This run uses the ASAP7 PDK with modified .lib files. The gates' delay, capacitance and power values were changed, so the results differ from those of the original ASAP7. The other PDK files (.lef, .gds, wire RC) are unchanged.

$ cat src/rtl/dpram_fifo_pkg.sv
// Shared types and default widths for the dual-port-RAM FIFO controller.
//   DATA_WIDTH : default RAM word width
//   ADDR_WIDTH : default RAM address width (depth = 2**ADDR_WIDTH)
//   rd_state_e : read-side state (IDLE = no head word presented, VALID = head on rd_data)
package dpram_fifo_pkg;

    localparam int unsigned DATA_WIDTH = 8;
    localparam int unsigned ADDR_WIDTH = 6;

    typedef enum logic {
        IDLE  = 1'b0,
        VALID = 1'b1
    } rd_state_e;

endpackage

$ cat src/rtl/dpram_fifo_ctrl.sv
// FIFO controller for a single-clock true dual-port RAM with registered outputs.
// Port A of the RAM is the write side, port B the read side. This block owns the
// pointers, the occupancy count and the read-data hold logic; the RAM sits beside
// it in the parent.
//
// Optional feature: define DPRAM_FIFO_ALMOST_FULL_EN to enable a registered
// almost_full flag (count >= AF_LEVEL); otherwise almost_full is tied low.
//
// Ports:
//   clk, rst            clock shared with the RAM, async active-high reset
//   wr_valid/ready/data producer stream
//   rd_valid/ready/data consumer stream (rd_data comes straight from ram_q_b)
//   count               words stored and not yet consumed (0..DEPTH)
//   almost_full         count >= AF_LEVEL (optional)
//   ram_*               RAM port A (write) / port B (read) controls, ram_q_b input
module dpram_fifo_ctrl #(
    parameter int unsigned DATA_WIDTH = dpram_fifo_pkg::DATA_WIDTH,
    parameter int unsigned ADDR_WIDTH = dpram_fifo_pkg::ADDR_WIDTH,
    parameter int unsigned AF_LEVEL   = 56
) (
    input  logic                  clk,
    input  logic                  rst,
    input  logic                  wr_valid,
    output logic                  wr_ready,
    input  logic [DATA_WIDTH-1:0] wr_data,
    output logic                  rd_valid,
    input  logic                  rd_ready,
    output logic [DATA_WIDTH-1:0] rd_data,
    output logic [ADDR_WIDTH:0]   count,
    output logic                  almost_full,
    output logic [ADDR_WIDTH-1:0] ram_addr_a,
    output logic [DATA_WIDTH-1:0] ram_data_a,
    output logic                  ram_we_a,
    output logic [ADDR_WIDTH-1:0] ram_addr_b,
    output logic [DATA_WIDTH-1:0] ram_data_b,
    output logic                  ram_we_b,
    input  logic [DATA_WIDTH-1:0] ram_q_b
);
    import dpram_fifo_pkg::*;

    localparam int unsigned CW = ADDR_WIDTH + 1;
    localparam logic [ADDR_WIDTH:0] DEPTH = CW'(1 << ADDR_WIDTH);

    rd_state_e             state;
    rd_state_e             state_next;
    logic [ADDR_WIDTH-1:0] wr_ptr;
    logic [ADDR_WIDTH-1:0] fetch_ptr;
    logic [ADDR_WIDTH-1:0] last_addr;
    logic [ADDR_WIDTH:0]   unfetched;
    logic [ADDR_WIDTH:0]   count_next;
    logic                  wr_fire;
    logic                  rd_fire;
    logic                  issue;

    // Stream handshakes and RAM port wiring
    assign wr_ready   = (count != DEPTH);
    assign wr_fire    = wr_valid && wr_ready;
    assign rd_valid   = (state == VALID);
    assign rd_fire    = rd_valid && rd_ready;
    assign rd_data    = ram_q_b;
    assign ram_addr_a = wr_ptr;
    assign ram_data_a = wr_data;
    assign ram_we_a   = wr_fire;
    assign ram_data_b = '0;
    assign ram_we_b   = 1'b0;
    // When not fetching, re-read the held slot so q_b stays stable under stall
    assign ram_addr_b = issue ? fetch_ptr : last_addr;

    // Read FSM next state; a fetch is launched when a stored word has not yet
    // been read out and the output register is empty or being drained
    always_comb begin
        state_next = state;
        unfetched  = count - CW'(state == VALID);
        issue      = (unfetched != '0) && ((state == IDLE) || rd_ready);
        count_next = count + CW'(wr_fire) - CW'(rd_fire);
        if (issue) begin
            state_next = VALID;
        end else if ((state == VALID) && rd_ready) begin
            state_next = IDLE;
        end
    end

    // State, pointers and occupancy
    always_ff @(posedge clk or posedge rst) begin
        if (rst) begin
            state     <= IDLE;
            wr_ptr    <= '0;
            fetch_ptr <= '0;
            last_addr <= '0;
            count     <= '0;
        end else begin
            state <= state_next;
            count <= count_next;
            if (wr_fire) begin
                wr_ptr <= wr_ptr + ADDR_WIDTH'(1);
            end
            if (issue) begin
                last_addr <= fetch_ptr;
                fetch_ptr <= fetch_ptr + ADDR_WIDTH'(1);
            end
        end
    end

`ifdef DPRAM_FIFO_ALMOST_FULL_EN
    // Registered from the next count so the flag lines up with count
    always_ff @(posedge clk or posedge rst) begin
        if (rst) begin
            almost_full <= 1'b0;
        end else begin
            almost_full <= (32'(count_next) >= AF_LEVEL);
        end
    end
`else
    logic unused_af_level;
    assign unused_af_level = ^AF_LEVEL;
    assign almost_full     = 1'b0;
`endif

endmodule

$ cat config.mk
export PLATFORM = asap7
export DESIGN_NAME = dpram_fifo_ctrl
export DESIGN_NICKNAME = d
export VERILOG_FILES = /design/src/rtl/dpram_fifo_pkg.sv /design/src/rtl/dpram_fifo_ctrl.sv
export SDC_FILE = /design/constraint.sdc
export NUM_CORES = 1
export LEC_CHECK = 0
export BC_NLDM_LIB_FILES = /design/modified/asap7sc7p5t_AO_RVT_FF_nldm_211120.lib /design/modified/asap7sc7p5t_INVBUF_RVT_FF_nldm_220122.lib /design/modified/asap7sc7p5t_OA_RVT_FF_nldm_211120.lib /design/modified/asap7sc7p5t_SIMPLE_RVT_FF_nldm_211120.lib /design/modified/asap7sc7p5t_SEQ_RVT_FF_nldm_220123.lib
export BUFFER_PORTS_ARGS = -buffer_cell BUFx2_ASAP7_75t_R
export CAP_MARGIN = 20
export CORE_MARGIN = 1
export CORE_UTILIZATION = 50
export CORNER = BC
export DETAILED_ROUTE_END_ITERATION = 7
export PLACE_DENSITY = 0.92
export SETUP_SLACK_MARGIN = 2.0
export SLEW_MARGIN = 20
export SYNTH_ARGS = -nofsm -noshare
export SYNTH_HDL_FRONTEND = slang
export SYNTH_SLANG_ARGS = --single-unit
export TNS_END_PERCENT = 5
$ cat constraint.sdc
# times in ps, capacitances in fF
create_clock -name clk -period 450 [get_ports clk]
set_clock_uncertainty 20 [all_clocks]
set_input_delay 45 -clock clk [delete_from_list [all_inputs] [get_ports clk]]
set_output_delay 45 -clock clk [all_outputs]
set_load 3 [all_outputs]
$ cat asap7_excerpts/config.mk
# Some lines of asap7/config.mk
# The design's config.mk overrides what is set with ?=.
export DONT_USE_CELLS          = *x1p*_ASAP7* *xp*_ASAP7*
export DONT_USE_CELLS          += SDF* ICG*
export PLACE_DENSITY ?= 0.60
export MIN_ROUTING_LAYER       ?= M2
export MIN_CLK_ROUTING_LAYER   ?= M4
export MAX_ROUTING_LAYER       ?= M7
$ cat asap7_excerpts/tech.lef
# Some lines of asap7/lef/asap7_tech_1x_201209.lef
LAYER M2
  TYPE ROUTING ;
  DIRECTION HORIZONTAL ;
  WIDTH 0.018 ;
  PITCH 0.045 0.036 ;
END M2
LAYER M3
  TYPE ROUTING ;
  DIRECTION VERTICAL ;
  PITCH 0.036 ;
  WIDTH 0.018 ;
END M3
LAYER M4
  TYPE ROUTING ;
  DIRECTION HORIZONTAL ;
  PITCH 0.048 ;
  WIDTH 0.024 ;
END M4
LAYER M5
  TYPE ROUTING ;
  DIRECTION VERTICAL ;
  PITCH 0.048 ;
  WIDTH 0.024 ;
END M5
LAYER M6
  TYPE ROUTING ;
  DIRECTION HORIZONTAL ;
  PITCH 0.064 ;
  WIDTH 0.032 ;
END M6
LAYER M7
  TYPE ROUTING ;
  DIRECTION VERTICAL ;
  PITCH 0.064 ;
  WIDTH 0.032 ;
  TYPE ROUTING ;
  DIRECTION VERTICAL ;
END M7
# Some lines of asap7/lef/asap7sc7p5t_28_R_1x_220121a.lef
SITE asap7sc7p5t
  CLASS CORE ;
  SIZE 0.054 BY 0.270 ;
END asap7sc7p5t
$ cat asap7_excerpts/setRC.tcl
# Some lines of asap7/setRC.tcl
# kohm/um and fF/um, for estimates until the routed wires are extracted.
set_layer_rc -layer M2 -resistance 4.62311E-02 -capacitance 1.84542E-01
set_layer_rc -layer M3 -resistance 3.63251E-02 -capacitance 1.53955E-01
set_layer_rc -layer M4 -resistance 2.03083E-02 -capacitance 1.89434E-01
set_layer_rc -layer M5 -resistance 1.93005E-02 -capacitance 1.71593E-01
set_layer_rc -layer M6 -resistance 1.18619E-02 -capacitance 1.76146E-01
set_layer_rc -layer M7 -resistance 1.25311E-02 -capacitance 1.47030E-01
set_wire_rc -signal -resistance 3.23151E-02 -capacitance 1.73323E-01
set_wire_rc -clock -resistance 5.13971E-02 -capacitance 1.44549E-01
$ cat asap7_excerpts/modified/cells.lib
/* modified .lib (not the original values) */
/* Excerpt of the modified library that the flow read. It holds, for a selection of cell families,
   the type with the most instances after synthesis (run 1). Some cells of the worst setup path
   after synthesis (run 1) are included. Some of that path's arcs have their delay table, with only
   the index points near the path's slews and loads. Of an arc's conditions, only those that set its
   delay on the path are kept. The other tables are samples, cut to their first index points. All
   files have the units and conditions of the first. Other cells, attributes and tables are omitted.
   */
/* /design/modified/asap7sc7p5t_AO_RVT_FF_nldm_211120.lib (modified) */
library (asap7sc7p5t_AO_RVT_FF_nldm_211120) {
  delay_model : table_lookup;
  capacitive_load_unit (1,ff);
  leakage_power_unit : "1pW";
  time_unit : "1ps";
  voltage_unit : "1V";
  nom_voltage : 0.77;
  lu_table_template (delay_template_7x7_x1) {
    variable_1 : input_net_transition;
    variable_2 : total_output_net_capacitance;
  }
  cell (AO21x1_ASAP7_75t_R) {
    area : 0.08748;
    leakage_power () {
      value : 132.044;
    }
    pin (Y) {
      direction : output;
      function : "(A1 * A2) + (B)";
    }
    pin (A1) {
      direction : input;
      capacitance : 0.73781;
    }
    pin (A2) {
      direction : input;
      capacitance : 0.754666;
    }
    pin (B) {
      direction : input;
      capacitance : 0.755011;
    }
  }
  cell (AO31x2_ASAP7_75t_R) {
    area : 0.23328;
    pin (Y) {
      direction : output;
      function : "(A1 * A2 * A3) + (B)";
      timing () {
        related_pin : "A1";
        timing_sense : positive_unate;
        timing_type : combinational;
        cell_rise (delay_template_7x7_x1) {
          index_1 ("40, 80");
          index_2 ("2.88, 5.76, 11.52");
          values ( \
            "43.6612, 51.3301, 65.2771", \
            "52.2206, 59.7741, 73.5732" \
          );
        }
      }
    }
    pin (A1) {
      direction : input;
      capacitance : 1.47157;
    }
    pin (A2) {
      direction : input;
      capacitance : 1.37763;
    }
    pin (A3) {
      direction : input;
      capacitance : 1.36564;
    }
    pin (B) {
      direction : input;
      capacitance : 1.18521;
    }
  }
}
/* /design/modified/asap7sc7p5t_INVBUF_RVT_FF_nldm_220122.lib (modified) */
library (asap7sc7p5t_INVBUF_RVT_FF_nldm_211120) {
  lu_table_template (delay_template_7x7_x1) {
    variable_1 : input_net_transition;
    variable_2 : total_output_net_capacitance;
  }
  power_lut_template (power_template_7x7_x1) {
    variable_1 : input_transition_time;
    variable_2 : total_output_net_capacitance;
  }
  cell (BUFx2_ASAP7_75t_R) {
    area : 0.0729;
    leakage_power () {
      value : 129.598;
    }
    pin (Y) {
      direction : output;
      function : "A";
      timing () {
        related_pin : "A";
        timing_sense : positive_unate;
        timing_type : combinational;
        cell_rise (delay_template_7x7_x1) {
          index_1 ("5, 10");
          index_2 ("1.44, 2.88");
          values ( \
            "14.7579, 17.4177", \
            "16.5312, 19.1842" \
          );
        }
      }
      internal_power () {
        related_pin : "A";
        rise_power (power_template_7x7_x1) {
          index_1 ("5, 10, 20");
          index_2 ("1.44, 2.88, 5.76");
          values ( \
            "0.19827, 0.207318, 0.216922", \
            "0.192335, 0.200214, 0.209356", \
            "0.187297, 0.192801, 0.197698" \
          );
        }
      }
    }
    pin (A) {
      direction : input;
      capacitance : 0.646287;
    }
  }
  cell (INVx1_ASAP7_75t_R) {
    area : 0.04374;
    leakage_power () {
      value : 49.2505;
    }
    pin (Y) {
      direction : output;
      function : "!A";
    }
    pin (A) {
      direction : input;
      capacitance : 0.916179;
    }
  }
  cell (INVx2_ASAP7_75t_R) {
    area : 0.05832;
    pin (Y) {
      direction : output;
      function : "!A";
      timing () {
        related_pin : "A";
        timing_sense : negative_unate;
        timing_type : combinational;
        cell_rise (delay_template_7x7_x1) {
          index_1 ("40, 80");
          index_2 ("5.76, 11.52");
          values ( \
            "42.7434, 61.2937", \
            "57.4349, 82.5322" \
          );
        }
      }
    }
    pin (A) {
      direction : input;
      capacitance : 1.7694;
    }
  }
}
/* /design/modified/asap7sc7p5t_OA_RVT_FF_nldm_211120.lib (modified) */
library (asap7sc7p5t_OA_RVT_FF_nldm_211120) {
  lu_table_template (delay_template_7x7_x1) {
    variable_1 : input_net_transition;
    variable_2 : total_output_net_capacitance;
  }
  cell (OA21x2_ASAP7_75t_R) {
    area : 0.10206;
    leakage_power () {
      value : 203.636;
    }
    pin (Y) {
      direction : output;
      function : "(A1 * B) + (A2 * B)";
    }
    pin (A1) {
      direction : input;
      capacitance : 0.816231;
    }
    pin (A2) {
      direction : input;
      capacitance : 0.856007;
    }
    pin (B) {
      direction : input;
      capacitance : 0.839944;
    }
  }
  cell (OAI21x1_ASAP7_75t_R) {
    area : 0.11664;
    pin (Y) {
      direction : output;
      function : "(!A1 * !A2) + (!B)";
      timing () {
        related_pin : "B";
        timing_sense : negative_unate;
        timing_type : combinational;
        when : "(!A1 * A2)";
        cell_rise (delay_template_7x7_x1) {
          index_1 ("10, 20, 40");
          index_2 ("0.72, 1.44");
          values ( \
            "8.0785, 9.9085", \
            "10.5129, 13.002", \
            "13.8174, 17.2022" \
          );
        }
      }
    }
    pin (A1) {
      direction : input;
      capacitance : 1.63576;
    }
    pin (A2) {
      direction : input;
      capacitance : 1.42417;
    }
    pin (B) {
      direction : input;
      capacitance : 1.82013;
    }
  }
}
/* /design/modified/asap7sc7p5t_SIMPLE_RVT_FF_nldm_211120.lib (modified) */
library (asap7sc7p5t_SIMPLE_RVT_FF_nldm_250407) {
  lu_table_template (delay_template_7x7) {
    variable_1 : input_net_transition;
    variable_2 : total_output_net_capacitance;
  }
  power_lut_template (power_template_7x7) {
    variable_1 : input_transition_time;
    variable_2 : total_output_net_capacitance;
  }
  cell (AND2x2_ASAP7_75t_R) {
    area : 0.08748;
    cell_leakage_power : 166.329;
    leakage_power () {
      value : 166.329;
    }
    pin (Y) {
      direction : output;
      function : "(A * B)";
      timing () {
        related_pin : "A";
        timing_sense : positive_unate;
        timing_type : combinational;
        cell_rise (delay_template_7x7) {
          index_1 ("5, 10");
          index_2 ("1.44, 2.88, 5.76");
          values ( \
            "15.8326, 18.5436, 23.2201", \
            "16.8894, 19.5978, 24.2681" \
          );
        }
      }
    }
    pin (A) {
      direction : input;
      capacitance : 0.571182;
    }
    pin (B) {
      direction : input;
      capacitance : 0.582781;
    }
  }
  cell (FAx1_ASAP7_75t_R) {
    area : 0.20412;
    cell_leakage_power : 229.779;
    leakage_power () {
      value : 229.779;
    }
    pin (CON) {
      direction : output;
      function : "(!A * !B) + (!A * !CI) + (!B * !CI)";
      timing () {
        related_pin : "CI";
        timing_sense : negative_unate;
        timing_type : combinational;
        when : "(A * !B)";
        cell_fall (delay_template_7x7) {
          index_1 ("10, 20, 40");
          index_2 ("1.44, 2.88");
          values ( \
            "27.1294, 37.59", \
            "32.3853, 42.8745", \
            "40.9908, 53.3197" \
          );
        }
      }
    }
    pin (SN) {
      direction : output;
      function : "(A * B * !CI) + (A * !B * CI) + (!A * B * CI) + (!A * !B * !CI)";
    }
    pin (A) {
      direction : input;
      capacitance : 1.92068;
    }
    pin (B) {
      direction : input;
      capacitance : 2.10746;
    }
    pin (CI) {
      direction : input;
      capacitance : 1.55221;
    }
  }
  cell (NAND2x1_ASAP7_75t_R) {
    area : 0.08748;
    cell_leakage_power : 125.599;
    leakage_power () {
      value : 125.599;
    }
    pin (Y) {
      direction : output;
      function : "(!A) + (!B)";
      timing () {
        related_pin : "A";
        timing_sense : negative_unate;
        timing_type : combinational;
        cell_rise (delay_template_7x7) {
          index_1 ("5, 10, 20");
          index_2 ("0.72, 1.44");
          values ( \
            "8.53043, 10.7329", \
            "10.3334, 12.549", \
            "13.5237, 16.16" \
          );
        }
      }
    }
    pin (A) {
      direction : input;
      capacitance : 1.43504;
    }
    pin (B) {
      direction : input;
      capacitance : 1.43713;
    }
  }
  cell (NOR2x1_ASAP7_75t_R) {
    area : 0.08748;
    cell_leakage_power : 71.5617;
    leakage_power () {
      value : 71.5617;
    }
    pin (Y) {
      direction : output;
      function : "(!A * !B)";
      timing () {
        related_pin : "B";
        timing_sense : negative_unate;
        timing_type : combinational;
        cell_rise (delay_template_7x7) {
          index_1 ("10, 20");
          index_2 ("1.44, 2.88");
          values ( \
            "14.8996, 20.9282", \
            "18.8059, 25.8621" \
          );
        }
      }
    }
    pin (A) {
      direction : input;
      capacitance : 1.07855;
    }
    pin (B) {
      direction : input;
      capacitance : 1.09315;
    }
  }
  cell (OR3x1_ASAP7_75t_R) {
    area : 0.08748;
    cell_leakage_power : 188.569;
    leakage_power () {
      value : 188.569;
    }
    pin (Y) {
      direction : output;
      function : "(A) + (B) + (C)";
      timing () {
        related_pin : "C";
        timing_sense : positive_unate;
        timing_type : combinational;
        cell_fall (delay_template_7x7) {
          index_1 ("10, 20, 40, 80");
          index_2 ("0.72, 1.44, 2.88, 5.76");
          values ( \
            "28.2665, 31.7821, 37.6158, 47.7353", \
            "30.5992, 34.0986, 39.9351, 50.0634", \
            "34.0942, 37.7091, 43.7141, 53.9855", \
            "39.5503, 43.313, 49.4948, 59.9882" \
          );
        }
      }
    }
    pin (A) {
      direction : input;
      capacitance : 0.725601;
    }
    pin (B) {
      direction : input;
      capacitance : 0.680638;
    }
    pin (C) {
      direction : input;
      capacitance : 0.717357;
    }
  }
  cell (TIEHIx1_ASAP7_75t_R) {
    area : 0.04374;
    cell_leakage_power : 1.4097;
    leakage_power () {
      value : 1.4097;
    }
    pin (H) {
      direction : output;
      function : "1";
    }
  }
  cell (XNOR2x2_ASAP7_75t_R) {
    area : 0.16038;
    cell_leakage_power : 358.127;
    leakage_power () {
      value : 358.127;
    }
    pin (Y) {
      direction : output;
      function : "(A * B) + (!A * !B)";
      timing () {
        related_pin : "B";
        timing_sense : non_unate;
        timing_type : combinational;
        cell_rise (delay_template_7x7) {
          index_1 ("20, 40, 80");
          index_2 ("1.44, 2.88");
          values ( \
            "28.2835, 30.9105", \
            "32.4614, 35.0912", \
            "38.4948, 41.1381" \
          );
        }
      }
      internal_power () {
        related_pin : "B";
        rise_power (power_template_7x7) {
          index_1 ("5, 10, 20");
          index_2 ("1.44, 2.88, 5.76");
          values ( \
            "0.627817, 0.637725, 0.646134", \
            "0.62182, 0.631135, 0.640058", \
            "0.618184, 0.627685, 0.636691" \
          );
        }
      }
    }
    pin (A) {
      direction : input;
      capacitance : 1.08224;
    }
    pin (B) {
      direction : input;
      capacitance : 1.01434;
    }
  }
}
/* /design/modified/asap7sc7p5t_SEQ_RVT_FF_nldm_220123.lib (modified) */
library (asap7sc7p5t_SEQ_RVT_FF_nldm_220123) {
  lu_table_template (delay_template_7x7) {
    variable_1 : input_net_transition;
    variable_2 : total_output_net_capacitance;
  }
  power_lut_template (passive_power_template_7x1) {
    variable_1 : input_transition_time;
  }
  cell (DFFASRHQNx1_ASAP7_75t_R) {
    area : 0.37908;
    leakage_power () {
      value : 308.887;
    }
    pin (QN) {
      direction : output;
      function : "IQN";
      timing () {
        related_pin : "CLK";
        timing_sense : non_unate;
        timing_type : rising_edge;
        cell_fall (delay_template_7x7) {
          index_1 ("5, 10, 20");
          index_2 ("1.44, 2.88, 5.76");
          values ( \
            "46.1024, 53.3025, 64.2845", \
            "47.8548, 55.0557, 66.0344", \
            "51.0422, 58.253, 69.2322" \
          );
        }
      }
    }
    pin (CLK) {
      direction : input;
      capacitance : 0.608814;
      internal_power () {
        when : "(!D * !RESETN * !SETN * !QN)";
        rise_power (passive_power_template_7x1) {
          index_1 ("5, 10");
          values ( \
            "0.230805, 0.227465" \
          );
        }
      }
    }
    pin (D) {
      direction : input;
      capacitance : 0.754349;
    }
    pin (RESETN) {
      direction : input;
      capacitance : 0.97152;
    }
    pin (SETN) {
      direction : input;
      capacitance : 1.409;
    }
    ff (IQN,IQNN) {
      clear : "!SETN";
      clocked_on : "CLK";
      next_state : "!D";
      preset : "!RESETN";
    }
  }
}
(results with the modified .lib)
Word level (Yosys, flattened, before mapping):

Cells that the tools add are included.

* bits in registers: 26
* input bits: 20
* output and inout port bits: 48
* logic and storage cells: 21

* add/sub/neg operators: 5
* equality and inequality tests: 1
* muxes and demuxes: 3
* bitwise gates (word level): 1
* reduce and logical (&&, ||, !) cells: 6

Operators with widths (count)
* subtractor 7 x 1 -> 7 bit: 2
* adder 6 x 1 -> 6 bit, second input constant: 2
* adder 7 x 1 -> 7 bit: 1
* inequality test 7 bit, second input constant: 1
* nonzero test 7 bit: 1
* two-way mux 6 bit: 1
* logical AND 1 bit: 3
* two-way mux 1 bit: 2
* nonzero test 2 bit: 1
* logical OR 1 bit: 1
* NOT 1 bit: 1

Longest topological paths before layout:

Gate-level depths: netlist (run 1).

* word-level depth: 4
* mapped depth: 10
* mapped depth without buffers: 9

Worst setup path before layout (run 1):

Ideal clock, no wire load.

* path kind: register to register
* from: reg count[6]
* to: reg count[6]
* library setup time: 16.9 ps
* data arrival time: 375.2 ps
* data required time: 413.1 ps
* slack: 37.9 ps
* stages on the path, launching flop included: 10
* path buffers: 0
* clock period less this slack: 412.1 ps
* cell sequence: DFFASRHQNx1 INVx2 AO31x2 XNOR2x2 NOR2x1 FAx1 OR4x1 OR3x1 OAI21x1 XNOR2x2

* longest elaborated chain between the ends: 4

RTL lines
* from (decl): line dpram_fifo_ctrl.sv:29 `output logic [ADDR_WIDTH:0] count,`
* from (signal assigned): line dpram_fifo_ctrl.sv:93 `count <= count_next;`
* inequality test 7 bit: line dpram_fifo_ctrl.sv:56 `assign wr_ready = (count != DEPTH);`
* logical AND 1 bit: line dpram_fifo_ctrl.sv:57 `assign wr_fire = wr_valid && wr_ready;`
* adder 7 x 1 -> 7 bit (*): line dpram_fifo_ctrl.sv:75 `count_next = count + CW'(wr_fire) - CW'(rd_fire);`
* subtractor 7 x 1 -> 7 bit (*): line dpram_fifo_ctrl.sv:75
* net count_next[6]: line dpram_fifo_ctrl.sv:50 `logic [ADDR_WIDTH:0] count_next;`

Mark *: on every way through the listed nets, which the timed path passes. The rest lies on a longest branch.
A chain may end at the register's enable or synchronous reset.

Worst setup path in the final report (run 1):

Same ends and word-level chain as after synthesis.

Use of the excerpt's cells after synthesis (run 1):

Cells by type
* DFFASRHQNx1: count 26, area 9.856 um^2
* BUFx2: count 26, area 1.895 um^2
* INVx1: count 22, area 0.962 um^2
* XNOR2x2: count 16, area 2.566 um^2
* NAND2x1: count 10, area 0.875 um^2
* OA21x2: count 6, area 0.612 um^2
* AO21x1: count 6, area 0.525 um^2
* OR3x1: count 5, area 0.437 um^2
* AND2x2: count 4, area 0.350 um^2
* NOR2x1: count 4, area 0.350 um^2
* AO31x2: count 2, area 0.467 um^2
* OAI21x1: count 2, area 0.233 um^2
* INVx2: count 2, area 0.117 um^2
* FAx1: count 1, area 0.204 um^2
* TIEHIx1: count 1, area 0.044 um^2
* other types (15): count 30, area 3.368 um^2
* all cells: count 163, area 22.861 um^2

Slew, load and delay along the worst setup path after synthesis (run 1):

Ideal clock, no wire load.

* path kind: register to register
* clock arrival at the launching flip-flop: 0.0 ps

Arc by arc
* DFFASRHQNx1: timing arc CLK->QN, edges rise->fall, input slew 0.0 ps, fanout 4, load capacitance 4.90 fF, arc delay 59.3 ps
* INVx2: timing arc A->Y, edges fall->rise, input slew 41.5 ps, fanout 3, load capacitance 6.34 fF, arc delay 45.2 ps
* AO31x2: timing arc A1->Y, edges rise->rise, input slew 56.6 ps, fanout 6, load capacitance 4.90 fF, arc delay 52.5 ps
* XNOR2x2: timing arc A->Y, edges rise->fall, input slew 34.5 ps, fanout 2, load capacitance 2.01 fF, arc delay 36.6 ps
* NOR2x1: timing arc B->Y, edges fall->rise, input slew 12.1 ps, fanout 1, load capacitance 1.55 fF, arc delay 16.2 ps
* FAx1: timing arc CI->CON, edges rise->fall, input slew 22.1 ps, fanout 3, load capacitance 2.24 fF, arc delay 39.2 ps
* OR4x1: timing arc D->Y, edges fall->fall, input slew 58.3 ps, fanout 2, load capacitance 2.11 fF, arc delay 50.6 ps
* OR3x1: timing arc C->Y, edges fall->fall, input slew 24.1 ps, fanout 1, load capacitance 1.82 fF, arc delay 36.4 ps
* OAI21x1: timing arc B->Y, edges fall->rise, input slew 20.2 ps, fanout 1, load capacitance 1.01 fF, arc delay 11.6 ps
* XNOR2x2: timing arc B->Y, edges rise->rise, input slew 22.6 ps, fanout 1, load capacitance 0.75 fF, arc delay 27.6 ps

* data arrival time: 375.2 ps
* data required time: 413.1 ps
* slack: 37.9 ps

(results with the modified .lib)
==> results of run 1 <==
==> sequential cells by signal, summed over array words and instances (netlist names) <==
register,count
ram_addr_a,6
count,7
rd_valid,1
fetch_ptr,6
last_addr,6
==> power breakdown <==
| group | total [mW] | leakage [nW] | internal (mW) | switching (mW) |
|---|---|---|---|---|
| Combinational | 0.270 | 18.1 | 0.107 | 0.163 |
| Clock | 0.0359 | 0.194 | 0.00809 | 0.0279 |
| Sequential | 0.145 | 5.07 | 0.107 | 0.0387 |
==> layer usage <==
metal  up-vias  wire length (um)  global-route usage
M7           -                 0                   0
M3          84               185               0.124
M5           2                14              0.0157
M4          49                41              0.0273
M2         726               116               0.120
M1         520                 -                   -
M6           0                 0            0.000864
==> through the flow <==
stage / hold WS [ps] / total power [mW]
2_1_floorplan: 42.9 / 0.369
3_3_place_gp: 38.6 / 0.415
3_5_place_dp: 39.1 / 0.419
4_1_cts: 26.8 / 0.454
5_1_grt: 28.9 / 0.470
6_report: 24.5 / 0.451
==> worst reg2reg max path, stage by stage, from the launching register on <==
cell,delay (ps)
DFFASRHQNx1_ASAP7_75t_R,72
INVx2_ASAP7_75t_R,38
AO31x2_ASAP7_75t_R,53
XNOR2x2_ASAP7_75t_R,38
NOR2x1_ASAP7_75t_R,17
FAx1_ASAP7_75t_R,43
OR4x1_ASAP7_75t_R,52
OR3x1_ASAP7_75t_R,37
OAI21x1_ASAP7_75t_R,12
XNOR2x2_ASAP7_75t_R,28
==> cell type report <==
| type | instances | area, um^2 | area share |
|---|---|---|---|
| multi-input cells | 78 | 9.32 | 0.358 |
| well taps | 48 | 1.40 | 0.0538 |
| repair buffers | 32 | 2.43 | 0.0937 |
| inverters | 25 | 1.20 | 0.0460 |
| flip-flops and latches | 26 | 9.86 | 0.379 |
| tie cells | 36 | 1.57 | 0.0606 |
| clock buffers | 3 | 0.219 | 0.00841 |
==> layout by cell type (no fill, tap or decap), types with 3 or more instances in the layout <==
master and count:
AO21x1_ASAP7_75t_R 6, INVx1_ASAP7_75t_R 21, AND4x1_ASAP7_75t_R 3, INVx2_ASAP7_75t_R 3, XNOR2x2_ASAP7_75t_R 16, OA21x2_ASAP7_75t_R 6, NAND2x1_ASAP7_75t_R 10, TIELOx1_ASAP7_75t_R 10
TIEHIx1_ASAP7_75t_R 26, OR4x1_ASAP7_75t_R 4, BUFx3_ASAP7_75t_R 7, OR3x1_ASAP7_75t_R 5, AND3x1_ASAP7_75t_R 3, AND2x2_ASAP7_75t_R 4, BUFx2_ASAP7_75t_R 28, DFFASRHQNx1_ASAP7_75t_R 26
NOR2x1_ASAP7_75t_R 4
==> path summary, 6_finish.rpt <==
kind | slack, ps | startpoint | to | cells past startpoint
hold / removal | 24 | rst | ram_addr_a[3] | 2
hold reg to reg | 39 | last_addr[5] | last_addr[5] | 2
setup reg to reg | 30 | count[6] | count[6] | 9
max in group asynchronous | 349 | rst | count[1] | 2
min in group clk | 39 | last_addr[5] | last_addr[5] | 2
setup / recovery | 30 | count[6] | count[6] | 9
==> kinds of logic (layout without fill, tap and decap cells) <==
logic type	Yosys count	in the layout	synth area share
adder cells (fa/ha/maj)	1	1	0.00893
XOR/XNOR	19	19	0.135
AND/OR/NAND/NOR	39	39	0.164
other	2	36	0.00383
buffers and inverters	57	60	0.158
AO/OA/AOI/OAI	19	19	0.100
flip-flops	26	26	0.431
==> key figures, run 1 <==
Synthesis
  – Library cell with the largest summed area after synthesis: DFFASRHQNx1_ASAP7_75t_R
  – Synthesis Warnings: 1
  – Synth top area share: 0.431
  – Predominant post-synthesis flop cell: DFFASRHQNx1_ASAP7_75t_R
  – Share of the yosys chip area belonging to registers: 0.431
  – Post-Synthesis Cells: approximately 160
  – Top post-synthesis cells by count: BUFx2_ASAP7_75t_R, DFFASRHQNx1_ASAP7_75t_R, INVx1_ASAP7_75t_R, XNOR2x2_ASAP7_75t_R, NAND2x1_ASAP7_75t_R
  – Cell area after synthesis: ~23 um^2
  – Yosys reg bits: 26
  – Count of distinct cell types in the synthesized netlist: 30
  – Mean Syn Cell Area: 0.140 um^2
  – Async SR Flop Fraction: 1.00
  – Cell types occupying the most area after synthesis: DFFASRHQNx1_ASAP7_75t_R, XNOR2x2_ASAP7_75t_R, BUFx2_ASAP7_75t_R

Cells and area
  – Final design instance area without fill: approximately 26 um^2
  – Antenna fix cells: 0
  – Final non-filler cell total: around 250
  – Layout overhead on the synthesized area: 13.7%
  – Share of cells above drive strength 1: 0.355
  – Number of nets at the end of the flow: between 200 and 250
  – Filler Cell Count: about 240
  – Final core utilization: 0.599

Placed design
  – Number of buffer cells added on primary ports: 25
  – Number of instances in the placed design: 245
  – Sum of net half-perimeters after detailed placement: about 290 um
  – Global placement routability congestion: between 0.5 and 0.6
  – Placed cell areas: between 20 and 30 um^2
  – Worst slack at placement: about 35 ps

Routing
  – Detail-routed via count per cell: around 5.6
  – Final routed wirelength across all metal layers: approximately 360 um
  – Residual antenna-violating net count after detailed routing: 0
  – Initial drt markers: 19
  – DR WL/cell: between 1 and 1.5 um
  – TritonRoute pass-1 iters: 2
  – Total number of vias: 1381
  – DRC violations left: 0

Clock tree
  – CTS root buf: BUFx2_ASAP7_75t_R
  – Hold Buf Count CTS: 0
  – Worst skew pair latency: around 44 ps
  – Clock Sink Count: 26
  – H-tree depth reported by CTS: 1
  – TritonCTS clock tree: built
  – Number of gates resized after cts: 0
  – Number of buffers on the longest clock path: 2
  – Clock-pin slew reported for the worst setup and hold paths after clock tree synthesis: about 39 ps
  – Post-CTS Setup Bufs: 0
  – Number of buffers added by the clock tree synthesis step: 3

Global routing
  – Wire length of the first global-routing pass: approximately 600 um
  – Remaining Overflow, GRT: 0
  – Pin count of the biggest net entering global routing: 27
  – Global routing usage summed across all routing layers: 0.0591
  – Number of global-route vias before repair: roughly 1300

STA
  – Max-slew violation total from the final report: 0
  – Setup TNS Final: 0 ps
  – Worst Tran Pin Value: roughly 190 ps
  – Fin worst setup slack: around 30 ps
  – Worst slew margin relative to its limit: 0.402
  – Setup repair after global routing missed its margin: false
  – Final worst-path cycle share: 0.934
  – Post-layout minimum cycle time: between 400 and 500 ps
  – Highest achievable clock rate: between 2000 and 2500 MHz
  – Number of hold violations in the final report: 0
  – Number of failing setup endpoints in the final timing report: 0

Worst setup path
  – Type of destination of the critical path: register
  – Cell family with the largest share of critical-path delay: simple AND/OR/NAND/NOR gates
  – Number of buffers and inverters on the critical path: 1
  – Largest fanout on the critical path: 6
  – Cell breakdown of the critical path: INVx2, AO31x2, XNOR2x2, NOR2x1, FAx1, OR4x1, OR3x1, OAI21x1, XNOR2x2
  – Cell with the largest stage delay on the worst path: DFFASRHQNx1_ASAP7_75t_R
  – Data required time at the worst endpoint: around 460 ps
  – Most frequent CP cell: XNOR2x2_ASAP7_75t_R
  – Delay of the slowest critical-path stage: 72 ps
  – Kind of critical path: register to register
  – Arrival time of the worst setup path: 434 ps
  – Startpoint types: register

Hold path
  – Hold Crit Class: input port to async pin

Floorplan
  – Initial standard-cell utilization of the core: 0.527
  – Horizontal die dimension: slightly below 9 um
  – DIE AREA: roughly 77 um^2
  – Top-Level Pins: a little under 70
  – Die Ht: 8.76 um
  – Number of standard-cell rows in the floorplan: 24
  – Area of the core region: 43.4 um^2

Power
  – Total power divided by cell area: between 15000 and 20000 mW/mm^2
  – Leakage power of the design: ~23 nW
  – IR drop worst, VDD: roughly 3000 uV

Status
  – Outcome: finished clean

Flow run
  – Max Cap Violations: 0
Note: power is estimated with default switching activity, not from simulation.
==> inputs of run 2 (changes only) <==
--- a/config.mk
+++ b/config.mk
@@ -9,10 +9,10 @@
 export BUFFER_PORTS_ARGS = -buffer_cell BUFx2_ASAP7_75t_R
 export CAP_MARGIN = 20
 export CORE_MARGIN = 1
-export CORE_UTILIZATION = 50
+export CORE_UTILIZATION = 45
 export CORNER = BC
 export DETAILED_ROUTE_END_ITERATION = 7
-export PLACE_DENSITY = 0.92
+export PLACE_DENSITY = 0.85
 export SETUP_SLACK_MARGIN = 2.0
 export SLEW_MARGIN = 20
 export SYNTH_ARGS = -nofsm -noshare
(results with the modified .lib)
==> run 2 against run 1 <==
Compared with the run above: non-clock buffer count stayed put; worst setup slack better by 0.082 ps; flip-flop and latch count stayed put; clock-buffer cell count stayed put; critical endpoint unchanged; critical path type unchanged; routed wire length is 0.56% higher; sequential share of layout area is 0.27 points lower; first-iteration DRC count is 42% higher; register-to-register slack hardly changed; combinational power hardly changed; fmax hardly changed; critical path depth stayed put; sequential power hardly changed.
==> key figures, run 2 (same netlist as run 1, synthesis figures left out) <==
Routing
  – Total number of vias: around 1400
  – Final routed wirelength across all metal layers: about 360 um
  – Total length of routed M3 wires: 185 um
  – Residual antenna-violating net count after detailed routing: 0
  – Initial drt markers: 27
  – DR WL/cell: ~1.4 um
  – Detail-routed via count per cell: 5.45
  – Total M4 wirelength after detailed routing: between 20 and 30 um
  – M2 layer wirelength in the final routing: between 100 and 150 um
  – TritonRoute pass-1 iters: 3
  – DRC violations left: 0

Power
  – IR drop worst, VDD: 2690 uV
  – Leakage power of the design: between 20 and 25 nW
  – Total power divided by cell area: ~17000 mW/mm^2

Clock tree
  – TritonCTS clock tree: built
  – Number of gates resized after cts: 0
  – Number of buffers added by the clock tree synthesis step: 3
  – Worst skew pair latency: ~47 ps
  – Hold Buf Count CTS: 0
  – Post-CTS Setup Bufs: 0
  – Number of buffers on the longest clock path: 2
  – Clock Sink Count: 26
  – Clock-pin slew reported for the worst setup and hold paths after clock tree synthesis: between 40 and 50 ps
  – CTS root buf: BUFx2_ASAP7_75t_R
  – H-tree depth reported by CTS: 1

STA
  – Worst Tran Pin Value: around 190 ps
  – Final worst-path cycle share: 0.934
  – Fin worst setup slack: 29.6 ps
  – Post-layout minimum cycle time: 420 ps
  – Number of hold violations in the final report: 0
  – Setup TNS Final: 0 ps
  – Worst slew margin relative to its limit: 0.393
  – Max-slew violation total from the final report: 0
  – Number of failing setup endpoints in the final timing report: 0
  – Setup repair after global routing missed its margin: false
  – Highest achievable clock rate: approximately 2400 MHz

Cells and area
  – Share of cells above drive strength 1: 0.358
  – Leading cell type in the layout, fill and taps excluded: BUFx2_ASAP7_75t_R
  – Layout overhead on the synthesized area: 14.5%
  – Highest-count cells in the layout ignoring fill and taps: BUFx2_ASAP7_75t_R, DFFASRHQNx1_ASAP7_75t_R, TIEHIx1_ASAP7_75t_R
  – Register bank with the most flops: count
  – Number of nets at the end of the flow: 223
  – Max FFs per register: 7
  – Antenna fix cells: 0

Placed design
  – Number of buffer cells added on primary ports: 25
  – Sum of net half-perimeters after detailed placement: roughly 290 um
  – Worst slack at placement: 35.7 ps
  – Global placement routability congestion: slightly above 0.5

Worst setup path
  – Cell family with the largest share of critical-path delay: simple AND/OR/NAND/NOR gates
  – Number of buffers and inverters on the critical path: 1
  – Type of destination of the critical path: register
  – Data required time at the worst endpoint: 467 ps
  – Cell breakdown of the critical path: INVx2, AO31x2, XNOR2x2, NOR2x1, FAx1, OR4x1, OR3x1, OAI21x1, XNOR2x2
  – Arrival time of the worst setup path: roughly 440 ps
  – Cell with the largest stage delay on the worst path: DFFASRHQNx1_ASAP7_75t_R
  – Delay of the slowest critical-path stage: around 72 ps
  – Startpoint types: register
  – Most frequent CP cell: XNOR2x2_ASAP7_75t_R
  – Kind of critical path: register to register
  – Largest fanout on the critical path: 6

Floorplan
  – Horizontal die dimension: about 9 um
  – DIE AREA: roughly 83 um^2
  – Top-Level Pins: 68
  – Initial standard-cell utilization of the core: 0.460
  – Area of the core region: roughly 50 um^2
  – Number of standard-cell rows in the floorplan: 26
  – Die Ht: approximately 9.1 um

Global routing
  – Global routing usage summed across all routing layers: 0.0547
  – Wire length of the first global-routing pass: 601 um
  – Number of global-route vias before repair: between 1000 and 1500
  – Remaining Overflow, GRT: 0
  – Pin count of the biggest net entering global routing: 27

Flow run
  – Max Cap Violations: 0

Status
  – Outcome: finished clean

Hold path
  – Hold Crit Class: input port to async pin
-- run 2: cell count changes in the layout (fill, tap and decap cells not counted), sizes merged --
cell / delta
INV: +1
-- run 2: layout make-up --
class	count	area [um^2]
clock buffers	3	0.219
flip-flops and latches	26	9.86
tie cells	36	1.57
inverters	25	1.20
well taps	52	1.52
repair buffers	32	2.43
clock inverters	1	0.0729
fillers	282	23.5
multi-input cells	78	9.32
-- run 2: metal layers --
metal	GRT usage	up-vias	share of wire
M7	0	-	0
M6	0.00234	0	0
M5	0.0155	6	0.036
M4	0.0206	49	0.072
M3	0.112	61	0.51
M2	0.116	742	0.37
M1	-	521	-
-- run 2: through the flow --
step / area [um^2] / util / hold slack (ps) / total power [mW] / std cells
6_report: 26.2 / 0.527 / 23.1 / 0.457 / 253
2_1_floorplan: 24.3 / - / 42.9 / 0.369 / 197
5_1_grt: 26.2 / 0.527 / 25.9 / 0.476 / 253
3_5_place_dp: 25.9 / 0.521 / 39.1 / 0.420 / 249
4_1_cts: 26.2 / 0.527 / 23.6 / 0.461 / 253
3_3_place_gp: 25.9 / 0.521 / 38.6 / 0.415 / 249
-- run 2: where the power goes --
part	leakage [nW]	switching, mW	total, mW	internal [mW]
combinational	18.1	0.163	0.270	0.107
clock	0.268	0.0322	0.0417	0.00950
sequential	5.07	0.0387	0.145	0.107
-- run 2: path summary, 6_finish.rpt --
check / startpoint / end / slack (ps) / cells past startpoint
max: count[6] / count[6] / 30 / 9
max in group asynchronous: rst / fetch_ptr[2] / 350 / 2
max reg2reg: count[6] / count[6] / 30 / 9
min: rst / ram_addr_a[4] / 23 / 2
min reg2reg: last_addr[2] / last_addr[2] / 39 / 2
min in group clk: rd_ready / count[0] / 33 / 4
==> inputs of run 3 (changes only) <==
--- a/config.mk
+++ b/config.mk
@@ -5,6 +5,7 @@
 export SDC_FILE = /design/constraint.sdc
 export NUM_CORES = 1
 export LEC_CHECK = 0
+export ABC_AREA = 1
 export BC_NLDM_LIB_FILES = /design/modified/asap7sc7p5t_AO_RVT_FF_nldm_211120.lib /design/modified/asap7sc7p5t_INVBUF_RVT_FF_nldm_220122.lib /design/modified/asap7sc7p5t_OA_RVT_FF_nldm_211120.lib /design/modified/asap7sc7p5t_SIMPLE_RVT_FF_nldm_211120.lib /design/modified/asap7sc7p5t_SEQ_RVT_FF_nldm_220123.lib
 export BUFFER_PORTS_ARGS = -buffer_cell BUFx2_ASAP7_75t_R
 export CAP_MARGIN = 20
(results with the modified .lib)
==> run 3 against run 2 <==
Compared with the run above: critical path depth up 2; critical endpoint unchanged; clock power rose by 1%; die area up 3.7%; sequential power barely moved; core utilization grew 0.66 points; routed wire length fell by 0.83%.
==> key figures, run 3 <==
Synthesis
  – Post-Synthesis Cells: around 170
  – Cell area after synthesis: 23.9 um^2
  – Xor/xnor share of the synthesized area: 0.155
  – Adder-cell share of the synthesized area: 0.00853
  – Combinational family with the most area after synthesis: simple AND/OR/NAND/NOR gates
  – Compound-Gate Fraction of Synth Area: 0.0725
  – Async SR Flop Fraction: 1.00
  – Synth top area share: 0.412
  – Synthesis Warnings: 1
  – Basic-gate share of the synthesized area counting and, or, nand and nor cells: 0.197
  – Predominant post-synthesis flop cell: DFFASRHQNx1_ASAP7_75t_R
  – Top post-synthesis cells by count: BUFx2_ASAP7_75t_R, DFFASRHQNx1_ASAP7_75t_R, INVx1_ASAP7_75t_R, XOR2x2_ASAP7_75t_R, NAND2x1_ASAP7_75t_R
  – Share of the yosys chip area belonging to registers: 0.412
  – Count of distinct cell types in the synthesized netlist: 33
  – Mean Syn Cell Area: around 0.14 um^2
  – Cell types occupying the most area after synthesis: DFFASRHQNx1_ASAP7_75t_R, XOR2x2_ASAP7_75t_R, BUFx2_ASAP7_75t_R
  – Library cell with the largest summed area after synthesis: DFFASRHQNx1_ASAP7_75t_R
  – Yosys reg bits: 26

Cells and area
  – Number of nets at the end of the flow: around 230
  – Register bank with the most flops: count
  – Layout overhead on the synthesized area: 13.3%
  – Antenna fix cells: 0
  – Max FFs per register: 7
  – Highest-count cells in the layout ignoring fill and taps: BUFx2_ASAP7_75t_R, DFFASRHQNx1_ASAP7_75t_R, TIEHIx1_ASAP7_75t_R
  – Share of cells above drive strength 1: 0.382
  – Filler Cell Count: 272
  – Leading cell type in the layout, fill and taps excluded: BUFx2_ASAP7_75t_R

Routing
  – DRC violations left: 0
  – Total M4 wirelength after detailed routing: approximately 29 um
  – Initial drt markers: 29
  – Total length of routed M3 wires: 170 um
  – Total number of vias: roughly 1400
  – DR WL/cell: approximately 1.4 um
  – TritonRoute pass-1 iters: 2
  – Residual antenna-violating net count after detailed routing: 0
  – Detail-routed via count per cell: 5.33
  – Final routed wirelength across all metal layers: about 360 um
  – M2 layer wirelength in the final routing: approximately 140 um

Power
  – Leakage power of the design: 26.0 nW
  – IR drop worst, VDD: 3450 uV
  – Total power divided by cell area: between 15000 and 20000 mW/mm^2

Worst setup path
  – Arrival time of the worst setup path: between 400 and 500 ps
  – Largest fanout on the critical path: 7
  – Startpoint types: register
  – Type of destination of the critical path: register
  – Kind of critical path: register to register
  – Data required time at the worst endpoint: between 400 and 500 ps

Global routing
  – Number of global-route vias before repair: ~1300
  – Pin count of the biggest net entering global routing: 27
  – Global routing usage summed across all routing layers: 0.0531
  – Remaining Overflow, GRT: 0
  – Wire length of the first global-routing pass: around 600 um

Placed design
  – Number of buffer cells added on primary ports: 25
  – Global placement routability congestion: 0.497
  – Sum of net half-perimeters after detailed placement: roughly 290 um
  – Worst slack at placement: between 30 and 40 ps

Floorplan
  – Number of standard-cell rows in the floorplan: 26
  – DIE AREA: 86.4 um^2
  – Area of the core region: slightly above 50 um^2
  – Initial standard-cell utilization of the core: 0.471
  – Top-Level Pins: just under 70
  – Die Ht: between 9 and 10 um
  – Horizontal die dimension: 9.29 um

STA
  – Worst Tran Pin Value: roughly 200 ps
  – Fin worst setup slack: 29.9 ps
  – Setup TNS Final: 0 ps
  – Max-slew violation total from the final report: 0
  – Post-layout minimum cycle time: ~420 ps
  – Worst slew margin relative to its limit: 0.389
  – Highest achievable clock rate: roughly 2400 MHz
  – Final worst-path cycle share: 0.934
  – Number of hold violations in the final report: 0
  – Setup repair after global routing missed its margin: false
  – Number of failing setup endpoints in the final timing report: 0

Clock tree
  – Post-CTS Setup Bufs: 0
  – Number of gates resized after cts: 0
  – H-tree depth reported by CTS: 1
  – Hold Buf Count CTS: 0
  – Number of buffers added by the clock tree synthesis step: 3
  – Clock Sink Count: 26
  – Number of buffers on the longest clock path: 2
  – Clock-pin slew reported for the worst setup and hold paths after clock tree synthesis: approximately 46 ps
  – TritonCTS clock tree: built
  – CTS root buf: BUFx2_ASAP7_75t_R
  – Worst skew pair latency: 47 ps

Flow run
  – Max Cap Violations: 0

Hold path
  – Hold Crit Class: input port to register

Status
  – Outcome: finished clean
run 3: changes by cell type in the layout (fill, tap and decap cells not counted), sizes merged, moves of 3 or more:
cell	change
AND3	+4
XOR2	+16
XNOR2	-12
OA21	-4
NOR2	+6
BUF	-3
AND2	+5
OR3	-5
run 3: layer usage:
metal / global-route usage / vias to the layer above
M1: - / 520
M2: 0.113 / 742
M3: 0.106 / 70
M4: 0.0188 / 40
M5: 0.0201 / 8
M6: 0.00304 / 0
M7: 0 / -
run 3: area by class of cell:
class,count,area [um^2],area share
clock buffers,3,0.219,0.00806
clock inverters,1,0.0729,0.00269
inverters,27,1.34,0.0495
multi-input cells,85,10.4,0.382
flip-flops and latches,26,9.86,0.363
well taps,52,1.52,0.0559
tie cells,36,1.57,0.0581
repair buffers,29,2.17,0.0801
run 3: final timing paths:
| path | startpoint | endpoint | slack, ps | cells after the start |
|---|---|---|---|---|
| min in group asynchronous | rst | ram_addr_a[5] | 19 | 2 |
| hold / removal | wr_valid | ram_addr_a[1] | 16 | 3 |
| hold reg to reg | last_addr[4] | last_addr[4] | 32 | 1 |
| setup / recovery | count[3] | count[6] | 30 | 11 |
| max in group asynchronous | rst | fetch_ptr[0] | 348 | 2 |
| setup reg to reg | count[3] | count[6] | 30 | 11 |
run 3: kinds of logic (layout without fill, tap and decap cells):
kind of cell | after synthesis | count (layout)
buffers and inverters | 56 | 60
adders and majority gates | 1 | 1
and+or+nand+nor | 44 | 44
DFF | 26 | 26
AOI/OAI and AO/OA | 17 | 17
xor gates and xnor gates | 23 | 23
other | 2 | 36
run 3: per-stage QoR:
stage	util	hold slack (ps)	cell area (um^2)	total power [mW]	cells
CTS	0.534	15.1	27.1	0.495	259
finish	0.534	15.9	27.1	0.491	259
floorplan	-	29.8	25.4	0.407	203
global route	0.534	15.2	27.1	0.512	259
global placement	0.528	32.0	26.8	0.448	255
detailed placement	0.528	33.0	26.8	0.452	255
run 3: power breakdown:
group	leakage, nW	internal (mW)	total [mW]	switching [mW]
registers	4.98	0.105	0.144	0.0382
clock network	0.268	0.00955	0.0423	0.0328
logic	20.7	0.120	0.305	0.185
run 3: worst max-delay path: stages (launching register included):
cell and delay, ps:
DFFASRHQNx1_ASAP7_75t_R 75, AND2x2_ASAP7_75t_R 28, NAND2x1_ASAP7_75t_R 10, OAI21x1_ASAP7_75t_R 31
XOR2x2_ASAP7_75t_R 41, NOR2x1_ASAP7_75t_R 17, FAx1_ASAP7_75t_R 37, INVx1_ASAP7_75t_R 45
NAND2x1_ASAP7_75t_R 28, NOR2x1_ASAP7_75t_R 21, OA21x2_ASAP7_75t_R 28, XOR2x2_ASAP7_75t_R 28
